--- config.mk ---
export PLATFORM = ihp-sg13g2
export DESIGN_NAME = reg_dump_seq
export DESIGN_NICKNAME = d
export VERILOG_FILES = /design/src/rtl/y86_regs_pkg.sv /design/src/rtl/dump_out_buf.sv /design/src/rtl/reg_dump_seq.sv
export SDC_FILE = /design/constraint.sdc
export NUM_CORES = 1
export LEC_CHECK = 0
export BUFFER_PORTS_ARGS = -buffer_cell sg13g2_buf_1
export CAP_MARGIN = 20
export CORE_MARGIN = 24
export CORE_UTILIZATION = 30
export CTS_CLUSTER_SIZE = 8
export DETAILED_ROUTE_END_ITERATION = 8
export GPL_ROUTABILITY_DRIVEN = 0
export GPL_TIMING_DRIVEN = 0
export PLACE_DENSITY = 0.5
export SYNTH_ARGS = -nofsm -noshare
export SYNTH_HDL_FRONTEND = slang
export SYNTH_HIERARCHICAL = 1
export SYNTH_SLANG_ARGS = --single-unit
--- constraint.sdc ---
create_clock -name clock -period 1.65 [get_ports clock]
set_clock_uncertainty 0.1 [all_clocks]
set_input_delay 0.165 -clock clock [delete_from_list [all_inputs] [get_ports clock]]
set_output_delay 0.165 -clock clock [all_outputs]
set_load 0.02 [all_outputs]
--- src/rtl/y86_regs_pkg.sv ---
// Shared definitions for the Y86-64 register file and its dump sequencer.
// Holds the register index codes, the data and index widths, and the state
// encoding used by reg_dump_seq.
package y86_regs_pkg;

  localparam int DATA_W   = 64;
  localparam int IDX_W    = 4;
  localparam int NUM_REGS = 15;

  // Architectural register indices; RNONE means "no register" and reads 0.
  localparam logic [3:0] RAX   = 4'd0;
  localparam logic [3:0] RCX   = 4'd1;
  localparam logic [3:0] RDX   = 4'd2;
  localparam logic [3:0] RBX   = 4'd3;
  localparam logic [3:0] RSP   = 4'd4;
  localparam logic [3:0] RBP   = 4'd5;
  localparam logic [3:0] RSI   = 4'd6;
  localparam logic [3:0] RDI   = 4'd7;
  localparam logic [3:0] R8    = 4'd8;
  localparam logic [3:0] R9    = 4'd9;
  localparam logic [3:0] R10   = 4'd10;
  localparam logic [3:0] R11   = 4'd11;
  localparam logic [3:0] R12   = 4'd12;
  localparam logic [3:0] R13   = 4'd13;
  localparam logic [3:0] R14   = 4'd14;
  localparam logic [3:0] RNONE = 4'hF;

  typedef enum logic [2:0] {
    ST_IDLE = 3'd0,
    ST_REQ  = 3'd1,
    ST_SCAN = 3'd2,
    ST_SEND = 3'd3,
    ST_FIN  = 3'd4
  } dump_state_t;

endpackage

--- src/rtl/dump_out_buf.sv ---
// Output holding register for the register dump stream.
// Captures one (index, data) beat, presents it on a valid/ready interface
// until accepted, and folds every accepted beat into a running XOR checksum.
// Ports:
//   clock, reset          - clock and synchronous active-high reset
//   load                  - capture load_idx/load_data and raise out_valid
//   load_idx, load_data   - beat to capture
//   clear                 - zero the checksum (new dump accepted)
//   out_ready             - sink accepts the current beat
//   out_valid, out_idx, out_data - beat presented to the sink
//   checksum              - XOR of all beats accepted since the last clear
//   accepted              - handshake completes this cycle
module dump_out_buf #(
  parameter int DATA_W = y86_regs_pkg::DATA_W,
  parameter int IDX_W  = y86_regs_pkg::IDX_W
) (
  input  logic              clock,
  input  logic              reset,
  input  logic              load,
  input  logic [IDX_W-1:0]  load_idx,
  input  logic [DATA_W-1:0] load_data,
  input  logic              clear,
  input  logic              out_ready,
  output logic              out_valid,
  output logic [IDX_W-1:0]  out_idx,
  output logic [DATA_W-1:0] out_data,
  output logic [DATA_W-1:0] checksum,
  output logic              accepted
);

  logic              valid_reg;
  logic [IDX_W-1:0]  idx_reg;
  logic [DATA_W-1:0] data_reg;
  logic [DATA_W-1:0] checksum_reg;

  assign accepted  = valid_reg & out_ready;
  assign out_valid = valid_reg;
  assign out_idx   = idx_reg;
  assign out_data  = data_reg;
  assign checksum  = checksum_reg;

  always_ff @(posedge clock) begin
    if (reset) begin
      valid_reg    <= 1'b0;
      idx_reg      <= '0;
      data_reg     <= '0;
      checksum_reg <= '0;
    end else begin
      // The sequencer never loads while a beat is pending, so load and
      // accept are mutually exclusive in practice.
      if (load) begin
        valid_reg <= 1'b1;
        idx_reg   <= load_idx;
        data_reg  <= load_data;
      end else if (accepted) begin
        valid_reg <= 1'b0;
      end

      if (clear) begin
        checksum_reg <= '0;
      end else if (accepted) begin
        checksum_reg <= checksum_reg ^ data_reg;
      end
    end
  end

endmodule

--- src/rtl/reg_dump_seq.sv ---
// Register file dump sequencer.
// On start, freezes the pipeline via hold_req/hold_ack, walks the masked
// register indices through the srcA read port, and streams each value out
// as an (index, data) beat with a running XOR checksum.
// Ports:
//   clock, reset   - clock and synchronous active-high reset
//   start, mask    - dump request and register selection (bit i = index i)
//   hold_req/ack   - pipeline freeze handshake; ack means srcA is ours
//   srcA, valA     - register file read port (valA is combinational)
//   out_valid/ready, out_idx, out_data - dump beat stream
//   busy, done     - activity flag and end-of-dump pulse
//   checksum       - XOR of all accepted beats of the current/last dump
module reg_dump_seq #(
  parameter int DATA_W   = y86_regs_pkg::DATA_W,
  parameter int IDX_W    = y86_regs_pkg::IDX_W,
  parameter int NUM_REGS = y86_regs_pkg::NUM_REGS
) (
  input  logic                clock,
  input  logic                reset,
  input  logic                start,
  input  logic [NUM_REGS-1:0] mask,
  output logic                hold_req,
  input  logic                hold_ack,
  output logic [IDX_W-1:0]    srcA,
  input  logic [DATA_W-1:0]   valA,
  output logic                out_valid,
  input  logic                out_ready,
  output logic [IDX_W-1:0]    out_idx,
  output logic [DATA_W-1:0]   out_data,
  output logic                busy,
  output logic                done,
  output logic [DATA_W-1:0]   checksum
);

  import y86_regs_pkg::*;

  localparam logic [IDX_W-1:0] LAST_IDX = IDX_W'(NUM_REGS - 1);
  localparam logic [IDX_W-1:0] NONE_IDX = {IDX_W{1'b1}};

  dump_state_t         state_reg, state_next;
  logic [IDX_W-1:0]    idx_reg, idx_next;
  logic [NUM_REGS-1:0] mask_reg, mask_next;

  logic buf_load;
  logic buf_clear;
  logic buf_accepted;
  logic idx_selected;

  assign idx_selected = mask_reg[idx_reg];

  // State register
  always_ff @(posedge clock) begin
    if (reset) begin
      state_reg <= ST_IDLE;
      idx_reg   <= '0;
      mask_reg  <= '0;
    end else begin
      state_reg <= state_next;
      idx_reg   <= idx_next;
      mask_reg  <= mask_next;
    end
  end

  // Next-state logic
  always_comb begin
    state_next = state_reg;
    idx_next   = idx_reg;
    mask_next  = mask_reg;
    case (state_reg)
      ST_IDLE: begin
        if (start) begin
          mask_next = mask;
          if (mask == '0) begin
            state_next = ST_FIN;
          end else begin
            idx_next   = '0;
            state_next = ST_REQ;
          end
        end
      end
      ST_REQ: begin
        if (hold_ack) state_next = ST_SCAN;
      end
      ST_SCAN: begin
        // Losing hold_ack only pauses the walk; srcA stays on idx_reg.
        if (hold_ack) begin
          if (idx_selected) begin
            state_next = ST_SEND;
          end else if (idx_reg == LAST_IDX) begin
            state_next = ST_FIN;
          end else begin
            idx_next = idx_reg + 1'b1;
          end
        end
      end
      ST_SEND: begin
        if (buf_accepted) begin
          if (idx_reg == LAST_IDX) begin
            state_next = ST_FIN;
          end else begin
            idx_next   = idx_reg + 1'b1;
            state_next = ST_SCAN;
          end
        end
      end
      ST_FIN: begin
        state_next = ST_IDLE;
      end
      default: begin
        state_next = ST_IDLE;
      end
    endcase
  end

  // Output logic
  always_comb begin
    hold_req  = 1'b0;
    srcA      = NONE_IDX;
    busy      = 1'b1;
    done      = 1'b0;
    buf_load  = 1'b0;
    buf_clear = 1'b0;
    case (state_reg)
      ST_IDLE: begin
        busy      = 1'b0;
        buf_clear = start;
      end
      ST_REQ: begin
        hold_req = 1'b1;
      end
      ST_SCAN: begin
        hold_req = 1'b1;
        srcA     = idx_reg;
        buf_load = hold_ack & idx_selected;
      end
      ST_SEND: begin
        hold_req = 1'b1;
      end
      ST_FIN: begin
        done = 1'b1;
      end
      default: begin
        busy = 1'b0;
      end
    endcase
  end

  dump_out_buf #(
    .DATA_W (DATA_W),
    .IDX_W  (IDX_W)
  ) u_out_buf (
    .clock     (clock),
    .reset     (reset),
    .load      (buf_load),
    .load_idx  (idx_reg),
    .load_data (valA),
    .clear     (buf_clear),
    .out_ready (out_ready),
    .out_valid (out_valid),
    .out_idx   (out_idx),
    .out_data  (out_data),
    .checksum  (checksum),
    .accepted  (buf_accepted)
  );

endmodule
; Yosys cells after proc, flatten, opt, wreduce, memory -nomap -nowiden
; Cells that the tools add are included.
[word_totals]
regBits = 155
input_bits = 84
word_cells = 60
[classes]
add_sub_neg = 1
order_cmp = 1
n_eq_ne = 12
muxes = 26
bitwise_logic = 3
reduce_logical = 10
[op_table]
columns = cell, n
row1 = 64-bit bitwise XOR, 1
row2 = 4-bit two-way mux, 7
row3 = 3-bit two-way mux, 8
row4 = 15-bit logical NOT, 1
row5 = 2-bit inequality test (second input constant), 6
row6 = 3-bit case mux with 4 select lines, 1
row7 = 4-bit case mux with 3 select lines, 1
row8 = 1-bit two-way mux, 8
row9 = 3-bit by 2-bit equality test with 1-bit output (second input constant), 2
row10 = 6-bit AND reduction, 1
row11 = 4-bit by 5-bit less-than comparator with 1-bit output (second input constant), 1
row12 = 5-bit AND reduction, 1
row13 = 4-bit by 1-bit adder with 4-bit output (second input constant), 1
row14 = 1-bit binary-select mux with 4-bit select, 1
row15 = 4-bit equality test (second input constant), 1
row16 = 4-bit OR reduction, 1
row17 = 3-bit by 1-bit equality test with 1-bit output (second input constant), 1
row18 = 3-bit equality test (second input constant), 1
row19 = 3-bit logical NOT, 1
row20 = 3-bit inequality test (second input constant), 1
row21 = 3-bit nonzero test, 1
row22 = 3-bit OR reduction, 1
row23 = 1-bit bitwise AND, 2
row24 = 2-bit AND reduction, 1
row25 = other kinds (2), 2

; Depth between registers and ports, before layout
; Gate-level depths: netlist of the first run.
[depth]
word_depth = 5
mapped_depth = 10
mapped_depth_nobuf = 6

; Cells and area by module
; The synthesis of the first run kept the hierarchy.
[by_module_without_submodules]
columns = module, n_inst, cells_per_inst, area_per_inst_um2, seq_area_each_um2
row1 = dump_out_buf, 1, 579, 11405.3, 6515.5
row2 = reg_dump_seq, 1, 160, 2509.3, 1077.8

; Worst setup path after synthesis of the first run
; Ideal clock, no wire load.
[synth_timing]
path_type = register -> register
from = register idx_reg[2]
to = register idx_reg[3]
arrival_time_ns = 1.270
required_time_ns = 1.424
slack_ns = 0.154
path_stages_with_launch = 9
period_less_slack_ns = 1.496
path_cell_list = dfrbpq_1 -> buf_16 -> mux2_1 -> mux4_1 -> a22oi_1 -> nand4_1 -> buf_4 -> or4_1 -> a21oi_1
[synth_between]
elab_chain_len = 5
word_cells_on_any_way = 11
cone_classes = 1 x add/sub / 2 x eq/ne / 7 x mux / 1 x reduce/logical
[synth_rtl]
columns = item, line_no
row1 = "start, declared", reg_dump_seq.sv:41  ; logic [IDX_W-1:0] idx_reg, idx_next;
row2 = "start signal, assigned", reg_dump_seq.sv:59  ; idx_reg <= idx_next;
row3 = 4-bit by 1-bit adder with 4-bit output / 4-bit equality test (equally long branches), n/a
row4 = 4-bit two-way mux, "reg_dump_seq.sv:89, reg_dump_seq.sv:98"
row5 = 4-bit two-way mux, reg_dump_seq.sv:87  ; if (idx_selected) begin
row6 = 4-bit two-way mux, reg_dump_seq.sv:86  ; if (hold_ack) begin
row7 = 4-bit case mux with 3 select lines, reg_dump_seq.sv:69  ; case (state_reg)
; Parallel ways exist; a longest one is shown, timed or not. The select of a mux whose other input is x is not followed.
; A chain may end at the register's enable or synchronous reset.

; Final worst setup path of the first run
[layout_timing]
from = register idx_reg[2]
to = register u_out_buf.data_reg[60], in the netlist u_out_buf/out_data[60]
[layout_between]
elab_chain_len = 4
[layout_rtl]
columns = item, line_no
row1 = 1-bit binary-select mux with 4-bit select, reg_dump_seq.sv:49  ; assign idx_selected = mask_reg[idx_reg];
row2 = 1-bit two-way mux (not written as such), reg_dump_seq.sv:49
row3 = 1-bit bitwise AND, reg_dump_seq.sv:134  ; buf_load = hold_ack & idx_selected;
row4 = 1-bit two-way mux, reg_dump_seq.sv:123  ; case (state_reg)
row5 = net buf_load, reg_dump_seq.sv:44  ; logic buf_load;
row6 = "end signal, assigned", dump_out_buf.sv:54  ; data_reg <= load_data;
row7 = "end, declared", dump_out_buf.sv:33  ; logic [DATA_W-1:0] data_reg;
; The timed path passes the listed nets, and every way through them passes these cells. The select of a mux whose other input is x is not followed.

==> run summary, run 1 <==
The utilization after layout came out at 47.1%. The number of warnings reported in the yosys synthesis log is 4. After legalization and detailed placement, the total HPWL measured 28.9 mm. Leaving out fill and tap cells, the most frequent cell in the layout is buf_1. The final-report setup violation count came out at 17.

The depth of the CTS H-tree is 5. The final routed DRC violation total came out at 0. The initial core utilization is 30.6%. The largest individual stage delay along the critical path comes from the cell dfrbpq_2. Measured along the y axis, the die boundary spans 263 um. The average wire per standard cell came out at 28.3 um. The later pin in the worst-skew pair is clocked with a latency of 0.38 ns. The largest driver fanout on the critical path is 8. The core area is 45500 sq um.

The share of the synthesized area in the top cell type came out at 54.6%. After synthesis, the cell types taking the most area are dfrbpq_1 55%, xor2_1 6.7%, a21oi_1 5.6%. The post-CTS clock slew at the launch and capture registers of the worst setup and hold paths is 0.03 ns. The actual transition at the worst max-transition pin is 0.452 ns. The antenna diode instance count came out at 0. The worst pin sits at a relative slew slack of 82.0%.

Data on the critical path is required at its endpoint by between 1.5 and 2 ns. Summing all non-filler instances in the final layout gives an area of 21400 sq um. The total global-route track usage came out at roughly 7.2%. The flow inserted 0 tap cells. The placement row count is 56.

The setup check on the worst reg-to-reg path leaves a slack of -0.06 ns. The kind of cell adding the most delay to the critical path is buffers and inverters. The mean instance size in the synthesized netlist came out at 18.8 sq um.

The number of buffers and inverters on the critical path came out at 6. Summed over all failing endpoints, the final setup total negative slack is -0.471 ns. The total via count in the routed design came out at 6604.

The part of the cycle the worst path needs came out at 103%. The cell type with the largest total area after synthesis is dfrbpq_1. The static leakage came out at 1680 nW. The TritonCTS clock tree is built. Entering global routing, the biggest net connects 17 pins. The cell count after synthesis came out at 739. The most used flip-flop cell after synthesis is dfrbpq_1. The count of final max-slew check failures was 0. The design draws 11.3 mW. In the layout the commonest cells are 275 x buf_1, 155 x tiehi, 151 x dfrbpq_1. The clock buffer count from CTS came out at 49. The critical path in this run is classified as reg2reg.

The number of vias per cell after detailed routing is 4.95. The overall overflow remaining after global route is 0. From synthesis to final layout, the design area changed by 54.1%. The max-capacitance violation count came out at 0. The TritonCTS sink count is around 160. The number of detailed-route iterations in the first pass is 6.

The largest incremental delay on the critical path is 0.22 ns. The overall die width is between 200 and 300 um. The count of cell types in the netlist is 33. The clock root buffer is buf_8. The worst setup path is launched from a register. The number of buffer cells added on primary ports is 222.

Of the cells placed in the final design, the portion with a size suffix greater than 1 is a little under a fifth. The critical path's most frequent cell is buf_16. The share of the Yosys chip area taken by registers is 54.6%. In the final design database the tool counted 1416 nets.

The signal on the critical path passes through buf_8 -> mux2_2 -> mux4_1 -> a22oi_1 -> nor2_2 -> buf_8 -> buf_16 -> buf_16 -> buf_16 -> buf_4 -> nand2b_1 -> a21oi_2. The smallest clock period supported by the final layout is computed as roughly 1.7 ns. The worst endpoint data arrival time is about 1.9 ns.

The power density over cell area is 526 nW/um^2. The checks that failed: fanout limit, setup timing. The aggregate routed wire length came out at 37.8 mm. The global-route wire length before repair came out at 55.1 mm.

Setup repair after global routing could not meet its margin everywhere. The peak supply drop came out at 10.0 mV. The number of antenna violations at the first check in global routing came out at 0. The maximum buffer depth of the clock tree is 3. The worst setup path is captured at a register. The run finished, with violations left. The placed instances occupy a cell area of 17000 sq um.

Based on the critical path, the design can be clocked at up to 586 MHz. The iteration-0 DRC count of the detailed router came out at 211. The number of hold violations in the final report is 0. The die area came out at a little under 70000 sq um. The via count of the first global-routing pass is 7099.

Across all setup checks in the final design, the least slack found is -0.0561 ns. The number of top-level pins came out at 224. In this run the worst hold path is classified as in2reg. The setup slack at placement is -0.987 ns. The number of flip-flops and latches in the synthesized netlist came out at 155. In this run the remaining antenna-violating nets after routing total 0. The post-synthesis instance area is 13900 sq um. The number of max-fanout violations in the final report was 1.
-- worst min-delay path, cell delays in order --
cell and delay, ns:
buf_1 0.07, nand2_2 0.06, inv_4 0.04, nand2_1 0.04, a21oi_1 0.05
-- final timing paths --
kind / startpoint / to / cells past startpoint
setup / recovery: idx_reg[2]$_SDFFE_PP0P_ / u_out_buf/out_data[60]$_SDFFE_PP0P_ / 12
hold / removal: start / mask_reg[14]$_SDFFE_PP0P_ / 5
setup reg to reg: idx_reg[2]$_SDFFE_PP0P_ / u_out_buf/out_data[60]$_SDFFE_PP0P_ / 12
hold reg to reg: mask_reg[5]$_SDFFE_PP0P_ / mask_reg[5]$_SDFFE_PP0P_ / 2
-- metal layers --
| metal | vias to the layer above | global-route usage, % | wire [um] |
|---|---|---|---|
| Metal4 | 0 | 0 | 526 |
| Metal2 | 2952 | 17.0 | 19800 |
| Metal5 | - | 0 | 0 |
| Metal3 | 59 | 12.1 | 17400 |
| Metal1 | 3593 | - | - |
-- through the flow --
| step | hold slack [ns] | cells |
|---|---|---|
| finish | 0.00598 | 1335 |
| global route | 0.0322 | 1335 |
| CTS | 0.000390 | 1314 |
| global placement | 0.187 | 1114 |
| detailed placement | 0.190 | 1165 |
| floorplan | 0.124 | 892 |
-- Yosys cell counts (all sizes together), types with 5 or more instances --
cell type,instances
mux2,7
nor3,8
dfrbpq,155
nand3,65
or4,5
nand2,103
nor2,75
buf,55
xor2,64
nor2b,5
o21ai,5
inv,8
nand2b,75
a21oi,86
-- power by group --
part / switching [mW] / internal [mW]
clock: 1.32 / 2.88
combinational: 0.826 / 0.917
sequential: 0.0579 / 5.27
total: 2.21 / 9.07
-- kinds of logic after synthesis --
logic type,after synthesis,share of synthesized area [%]
AO/OA/AOI/OAI,94,6.22
XOR/XNOR,65,6.78
buffers and inverters,63,8.10
flip-flops,155,54.6
multiplexers,10,1.77
other,2,0.104
AND/OR/NAND/NOR,350,22.5
-- repair_timing --
item	4_1_cts	5_1_grt
endpoints found under the hold margin	87	0
endpoints found under the setup margin	150	114
gates resized for setup	116	57
hold buffers	83	0
pin swaps	44	29
setup buffers	13	25
-- layout make-up --
type,instances,area (sq um)
multi-input combinational,519,5380
inverter,8,49.0
timing repair buffer,392,4400
clock buffer,49,1500
tie,155,1120
clock inverter,5,27.2
buffer,52,1360
sequential,155,7600
fill,2650,24100
No activity file was read; power rests on OpenSTA's default activity.
==> run 2, diff against run 1 <==
SYNTH_HIERARCHICAL = unset   (was 1)
==> run summary, run 2 <==
The number of flip-flops and latches in the synthesized netlist is 155 (unchanged). The number of top-level pins came out at 224 (unchanged). The share of the synthesized area in the top cell type was 54.0% (-0.53 points). The number of standard cells in the layout, taps in and fillers out came to 1335 (unchanged). The post-synthesis instance area came to 14100 sq um (+0.98%). The worst setup path is captured at a register. The checks that failed: fanout limit, setup timing. The total global-route track usage was 7.03% (-0.14 points). The worst-skew pair later-pin latency came to 0.37 ns (about the same). The worst setup margin came out at -0.110 ns (-0.0540 ns). The most common cell in the synthesized netlist is dfrbpq_1. The number of buffer cells added on primary ports is 222 (unchanged).

The clock root buffer is buf_8. The TritonCTS sink count is 155 (unchanged). The count of cell types in the netlist came to 34 (+3.0%). The number of max-fanout violations in the final report came out at 1 (unchanged). The number of vias per cell after detailed routing is 4.82 (-2.6%). In the layout the commonest cells are 294 x buf_1, 155 x tiehi, 152 x dfrbpq_1. The height of the chip is 264 um (+0.40%). Leaving out fill and tap cells, the most frequent cell in the layout is buf_1. The power density over cell area came to 529 nW/um^2 (+0.53%). The number of detailed-route iterations in the first pass was 4 (-2). The critical path required time is 1.80 ns (about the same). The die area is 69900 sq um (+0.80%). The maximum buffer depth of the clock tree is 3 (unchanged). The number of hold violations in the final report came out at 0 (unchanged). The initial core utilization came out at 30.7% (+0.16 points). The overall die width came out at 264 um (+0.40%). The synthesized instance count was 756 (+2.3%). The flow ran to the end, but the final reports show violations. The Metal4 layer wire length in the routed design came out at 368 um (-30%). The final instance area was 20600 sq um (-4.1%). The wire length on Metal2 is 19.4 mm (-1.7%).

The depth of the CTS H-tree came out at 5 (unchanged). The number of nets in the layout came out at 1416 (unchanged). The routed wire length on Metal3 came out at 17.0 mm (-2.4%).

The critical path start-end classification is reg2reg. The proportion of layout cells with a drive suffix above 1 came out at 8.54% (-9.8 points). Counting stages on the worst path, the most repeated cell is buf_16.

The mean instance size in the synthesized netlist came out at 18.6 sq um (-1.3%). The count of final max-slew check failures came to 0 (unchanged). The placed standard-cell area is 17100 sq um (+0.63%). The final-report setup violation count came out at 61 (+44). The type of element launching the critical path is a register. The peak supply drop is 6.15 mV (-39%). The time the worst path needs with I/O delays and setup is 1.76 ns (+0.0540 ns). The placed wire-length estimate after detailed placement came to 28.7 mm (-0.76%).

The pin count of the biggest net entering global routing came out at 17 (unchanged). The number of buffers and inverters on the critical path is 6 (unchanged). The count of antenna-violating nets left after detailed routing is 0 (unchanged). Setup repair after global routing could not meet its margin everywhere. The part of the cycle the worst path needs is 107% (+3.3 points).

By count the netlist is led by 155 x dfrbpq_1, 139 x nor2b_1, 107 x nand2_1. The well-tap cell count came out at 0 (unchanged). The antenna diode instance count is 0 (unchanged). The max-capacitance violation count came out at 0 (unchanged). The aggregate routed wire length was 36.8 mm (-2.5%). After synthesis, the cell types taking the most area are dfrbpq_1 54%, mux2_1 9.2%, nor2b_1 9.0%. The cell type with the largest total area after synthesis is dfrbpq_1. The core area came to 45700 sq um (+0.45%). The kind of cell adding the most delay to the critical path is buffers and inverters. Walking the worst path, the cells encountered are buf_16 -> mux2_2 -> nor3_2 -> or4_1 -> o21ai_1 -> buf_4 -> and2_2 -> buf_16 -> buf_16 -> buf_16 -> buf_16 -> mux2_1. The worst hold path stage count came to 4 (-1). The most frequently used flop master after synthesis is dfrbpq_1. The placement row count was 56 (unchanged). The normalized max-slew margin was 90.2% (+8.2 points).

The largest incremental delay on the critical path is 0.24 ns (+0.02 ns). TritonCTS built the clock tree. The worst endpoint data arrival time is 1.91 ns (+0.05 ns).

The total via count in the routed design came to 6432 (-2.6%). The sequential-to-total area share from yosys stat came out at 54.0% (-0.53 points). The actual transition at the worst max-transition pin came out at 0.246 ns (-0.206 ns). The signed area change from the synthesized netlist to the final layout came out at 46.3%. The average wire per standard cell was 27.6 um (-2.5%). The cell depth of the worst setup path is 12 (unchanged).

The clock buffer count from CTS was 49 (unchanged). The global-route wire length before repair came to 54.5 mm (-1.1%). The overall overflow remaining after global route came out at 0 (unchanged). The achievable frequency is 568 MHz (-3.1%). The number of cells on the worst reg-to-reg path is 12 (unchanged). The static leakage is 1700 nW (+1.4%). The number of warnings reported in the yosys synthesis log came out at 1 (-3). The utilization after layout is 45.0% (-2.1 points).

The cell count after placement came out at 1178 (+1.1%). The worst hold path class is in2reg. The number of antenna violations at the first check in global routing is 0 (unchanged). The via count of the first global-routing pass came out at 7129 (+0.42%).

The final routed DRC violation total is 0 (unchanged). The largest driver fanout on the critical path came out at 8 (unchanged). The iteration-0 DRC count of the detailed router is 178 (-16%).

The slowest stage of the critical path belongs to the cell or4_1. The post-CTS clock slew at the launch and capture registers of the worst setup and hold paths is 0.03 ns (about the same).
## run 2: changes by cell type after synthesis, sizes merged, moves of 4 or more
cell / delta
nand2b: -68
o21ai: +5
or4: -4
a21oi: -65
nor2b: +134
nand2: +4
mux2: +65
inv: -4
nand3: -54
## run 2: layout make-up
type	count	area (sq um)
plain buffers	52	640
clock buffers	49	1500
clock inverters	5	27.2
fillers	2756	25200
inverters	4	27.2
multi-input cells	540	5720
flip-flops and latches	155	7600
tie cells	155	1120
repair buffers	375	3920
## run 2: path summary, 6_finish.rpt
path                                           startpoint                                   to  slack (ns)
worst max-delay path              idx_reg[1]$_SDFFE_PP0P_  u_out_buf.out_data[38]$_SDFFE_PP0P_       -0.11
worst min-delay path                                reset              idx_reg[0]$_SDFFE_PP0P_        0.03
worst max register to register    idx_reg[1]$_SDFFE_PP0P_  u_out_buf.out_data[38]$_SDFFE_PP0P_       -0.11
worst min register to register  mask_reg[13]$_SDFFE_PP0P_            mask_reg[13]$_SDFFE_PP0P_        0.20
## run 2: timing repair
item	CTS	global route
setup endpoints to repair	141	137
hold buffers	81	0
endpoints found under the hold margin	80	0
pin swaps	4	4
resized for setup	55	22
setup buffers	20	7
## run 2: power by group
part	internal, mW	total [mW]	switching, mW
logic	0.620	1.32	0.701
clock network	2.88	4.24	1.36
registers	5.26	5.31	0.0498
## run 2: kinds of logic (layout without fill, tap and decap cells)
| family | count (synthesis) | after routing | share of synthesized area [%] |
|---|---|---|---|
| AND/OR/NAND/NOR | 366 | 366 | 21.6 |
| flip-flops | 155 | 155 | 54.0 |
| multiplexers | 74 | 74 | 9.85 |
| XOR/XNOR | 65 | 65 | 6.71 |
| buffers and inverters | 60 | 485 | 5.36 |
| AO/OA/AOI/OAI | 35 | 35 | 2.38 |
| other | 1 | 155 | 0.0517 |
## run 2: worst min-delay path, stage by stage
cell	delay, ns
buf_1	0.13
inv_1	0.09
o21ai_1	0.05
a21oi_1	0.03
## run 2: per-layer routing
metal | part of all wire, % | up-vias | global-route usage (%)
Metal1 | - | 3548 | -
Metal2 | 53 | 2840 | 16.9
Metal3 | 46 | 44 | 11.7
Metal4 | 1.0 | 0 | 0.106
Metal5 | 0 | - | 0
## run 2: per-stage QoR
stage | TNS (ns) | worst slack (ns) | power (mW) | hold WS, ns
6_report | -5.09 | -0.110 | 10.9 | 0.0288
5_1_grt | -11.84 | -0.227 | 11.3 | 0.0255
4_1_cts | -13.16 | -0.238 | 11.0 | 0.00527
3_5_place_dp | -74.54 | -1.14 | 6.47 | 0.192
3_3_place_gp | -4.71 | -0.115 | 6.40 | 0.190
2_1_floorplan | 0 | 0.0201 | 6.07 | 0.171
==> run 3, diff against run 2 <==
ABC_AREA = 1   (was unset)
MAX_ROUTING_LAYER = Metal4   (was unset)
PLACE_DENSITY = 0.51   (was 0.5)
==> run summary, run 3 <==
The flow ran to the end, but the final reports show violations. The checks that failed: fanout limit, setup timing. The overall die width was 260 um (-1.6%). The number of vias per cell after detailed routing is 4.78 (-0.72%). The sequential-to-total area share from yosys stat came to 56.3% (+2.2 points). The part of the cycle the worst path needs is 105% (-1.6 points).

The cell family contributing the most delay on the critical path is buffers and inverters. The placed standard-cell area is 16500 sq um (-3.3%). The total global-route track usage came out at 9.52% (+2.5 points). The number of antenna violations at the first check in global routing is 0 (unchanged). The most numerous cell type found on the critical path is buf_1. Relative to the synthesized area, the layout overhead comes to 56.4%.

The signal on the critical path passes through buf_8 -> buf_16 -> inv_8 -> nand3_1 -> nor2b_2 -> nand2_2 -> nand3_1 -> buf_1 -> buf_1 -> buf_1 -> buf_1 -> buf_1 -> buf_1 -> buf_2 -> nand4_1 -> buf_2 -> nand2_2 -> nand2_1 -> nand2_1 -> nor2b_1. The share of the synthesized area in the top cell type came out at 56.3% (+2.2 points). The final routed DRC violation total came out at 0 (unchanged). Sorting the synthesized cells by how often they occur yields 193 x nor2_1, 155 x dfrbpq_1, 68 x nor2b_1.

In the post-synthesis netlist, the cell with the most instances is nor2_1. The worst hold path class is in2reg. The number of warnings reported in the yosys synthesis log is 1 (unchanged).

The initial core utilization is 30.7% (-0.068 points). The worst setup path is launched from a register. The static leakage came out at 1590 nW (-7.0%). The tree is rooted in a buf_8. The clock buffer count from CTS came out at 49 (unchanged). The pin count of the biggest net entering global routing is 17 (unchanged).

The number of flip-flops and latches in the synthesized netlist is 155 (unchanged). The via count of the first global-routing pass is 6955 (-2.4%). The number of buffer cells added on primary ports came out at 222 (unchanged). The TritonCTS sink count was 155 (unchanged). The max-capacitance violation count is 0 (unchanged).

The most common cell after layout, fill and taps aside is buf_1. The well-tap cell count was 0 (unchanged). The number of detailed-route iterations in the first pass is 4 (unchanged).

The Metal4 layer wire length in the routed design is 217 um (-41%). The worst setup path is captured at a register. The iteration-0 DRC count of the detailed router came out at 222 (+25%).

The final instance area is 21100 sq um (+2.7%). The average wire per standard cell came out at 26.7 um (-3.3%). The final-report setup violation count was 47 (-23%).

The number of buffers and inverters on the critical path came out at 11 (+5). The placement row count came to 55 (-1.8%). The total power is 11.7 mW (+7.9%). The core area came out at 44000 sq um (-3.7%). The mean instance size in the synthesized netlist came out at 17.5 sq um (-5.6%). The worst endpoint data arrival time came out at 1.88 ns (-0.03 ns).

Yosys attributes the largest share of cell area to dfrbpq_1 56%, nor2_1 10%, xnor2_1 6.9%. The aggregate routed wire length came out at 36.1 mm (-2.1%). The number of hold violations in the final report came out at 0 (unchanged). The critical path is of the reg2reg type. The overall overflow remaining after global route is 0 (unchanged).

The actual transition at the worst max-transition pin came to 0.327 ns (+0.0810 ns). The power density over cell area is 556 nW/um^2 (+5.1%). The depth of the CTS H-tree is 5 (unchanged). The total via count in the routed design is 6467 (+0.54%). The count of final max-slew check failures is 0 (unchanged). The proportion of layout cells with a drive suffix above 1 was 19.1% (+11 points).

The most used flip-flop cell after synthesis is dfrbpq_1. The synthesized instance count came out at 769 (+1.7%). The largest driver fanout on the critical path is 7 (-1). The post-synthesis instance area came to 13500 sq um (-4.0%).

The placed wire-length estimate after detailed placement came to 27.7 mm (-3.4%). The height of the chip is 260 um (-1.6%). The global-route wire length before repair is 52.4 mm (-3.9%).

The antenna diode instance count is 0 (unchanged). The count of cell types in the netlist came out at 27 (-21%). The achievable frequency is 577 MHz (+1.5%).

The routed wire length on Metal3 is 16.6 mm (-2.2%). The largest incremental delay on the critical path came to 0.18 ns (-0.06 ns). The number of top-level pins was 224 (unchanged). The wire length on Metal2 is 19.2 mm (-1.3%).

The die area was 67600 sq um (-3.3%). The post-CTS clock slew at the launch and capture registers of the worst setup and hold paths came out at 0.03 ns (about the same). The worst setup margin came out at -0.0838 ns (+0.0263 ns). The count of antenna-violating nets left after detailed routing came out at 0 (unchanged). The number of nets in the layout came to 1433 (+1.2%).

Setup repair after global routing could not meet its margin everywhere. The maximum buffer depth of the clock tree came out at 3 (unchanged). The peak supply drop was 10.6 mV (+72%). The setup slack at placement came to -0.874 ns (+0.263 ns). In the layout the commonest cells are 282 x buf_1, 155 x tiehi, 154 x dfrbpq_1.

The synthesized design spends more area on one cell type than any other, namely dfrbpq_1. TritonCTS built the clock tree. The worst-skew pair later-pin latency is 0.37 ns (about the same). The critical path required time is 1.79 ns (about the same). The slowest stage of the critical path is the dfrbpq_1 cell. The time the worst path needs with I/O delays and setup is 1.73 ns (-0.0263 ns). The normalized max-slew margin came to 87.0% (-3.2 points).

The number of max-fanout violations in the final report was 1 (unchanged).
run 3: changes by cell type after synthesis, sizes merged, moves of 9 or more:
| cell | before | now |
|---|---|---|
| xor2 | 64 | 0 |
| nand2 | 107 | 35 |
| nor2b | 139 | 68 |
| o21ai | 10 | 19 |
| mux2 | 72 | 0 |
| inv | 4 | 26 |
| nor2 | 75 | 224 |
| xnor2 | 1 | 64 |
| nor3 | 7 | 75 |
run 3: stage by stage:
step                      instances  util (%)  hold slack (ns)  TNS [ns]
after global routing           1352      48.0            0.150     -5.94
after floorplan                 923         -            0.166         0
after global placement         1145      36.9            0.182         0
final                          1352      48.0            0.131    -0.890
after CTS                      1338      45.1            0.116    -0.123
after detailed placement       1189      37.6            0.182    -37.16
run 3: power by group:
part           internal (mW)  switching, mW
Clock                   2.88           1.33
Combinational          0.929           1.03
Sequential              5.45          0.105
run 3: repair_timing:
item	in CTS	in global routing
resized for setup	54	154
hold buffers	81	0
endpoints found under the setup margin	123	124
pin swaps	3	26
setup buffers	14	19
endpoints found under the hold margin	80	0
gates cloned	0	0
run 3: path summary, 6_finish.rpt:
check,startpoint,to,slack (ns),depth (start not counted)
min reg2reg,mask_reg[12]$_SDFFE_PP0P_,mask_reg[12]$_SDFFE_PP0P_,0.18,2
min,start,state_reg[2]$_SDFFE_PP0P_,0.13,6
max reg2reg,idx_reg[0]$_SDFFE_PP0P_,state_reg[0]$_SDFFE_PP0P_,-0.08,20
max,idx_reg[0]$_SDFFE_PP0P_,state_reg[0]$_SDFFE_PP0P_,-0.08,20
run 3: cell type report:
| cell class | count | area [sq um] |
|---|---|---|
| multi-input cells | 539 | 5450 |
| tie cells | 155 | 1120 |
| inverters | 26 | 185 |
| plain buffers | 44 | 797 |
| fillers | 2576 | 22900 |
| clock inverters | 5 | 27.2 |
| clock buffers | 49 | 1500 |
| repair buffers | 379 | 4430 |
| flip-flops and latches | 155 | 7600 |
run 3: per-layer routing:
| layer | vias up | share of wire (%) | track usage, % |
|---|---|---|---|
| Metal1 | 3568 | - | - |
| Metal2 | 2857 | 53 | 16.5 |
| Metal3 | 42 | 46 | 11.5 |
| Metal4 | 0 | 0.60 | 0 |
| Metal5 | - | 0 | - |
run 3: kinds of logic (layout without fill, tap and decap cells):
logic type             Yosys count  after routing  share of synthesized area [%]
AND/OR/NAND/NOR                428            428                           27.3
flip-flops                     155            155                           56.3
buffers and inverters           74            503                           6.31
XOR/XNOR                        64             64                           6.88
AO/OA/AOI/OAI                   47             47                           3.20
other                            1            155                         0.0538
run 3: tightest hold or removal path, delay by kind of cell:
family / cells / cell delay, ns
AND/OR/NAND/NOR: 4 / 0.27
AO/OA/AOI/OAI: 1 / 0.06
buffers and inverters: 1 / 0.07
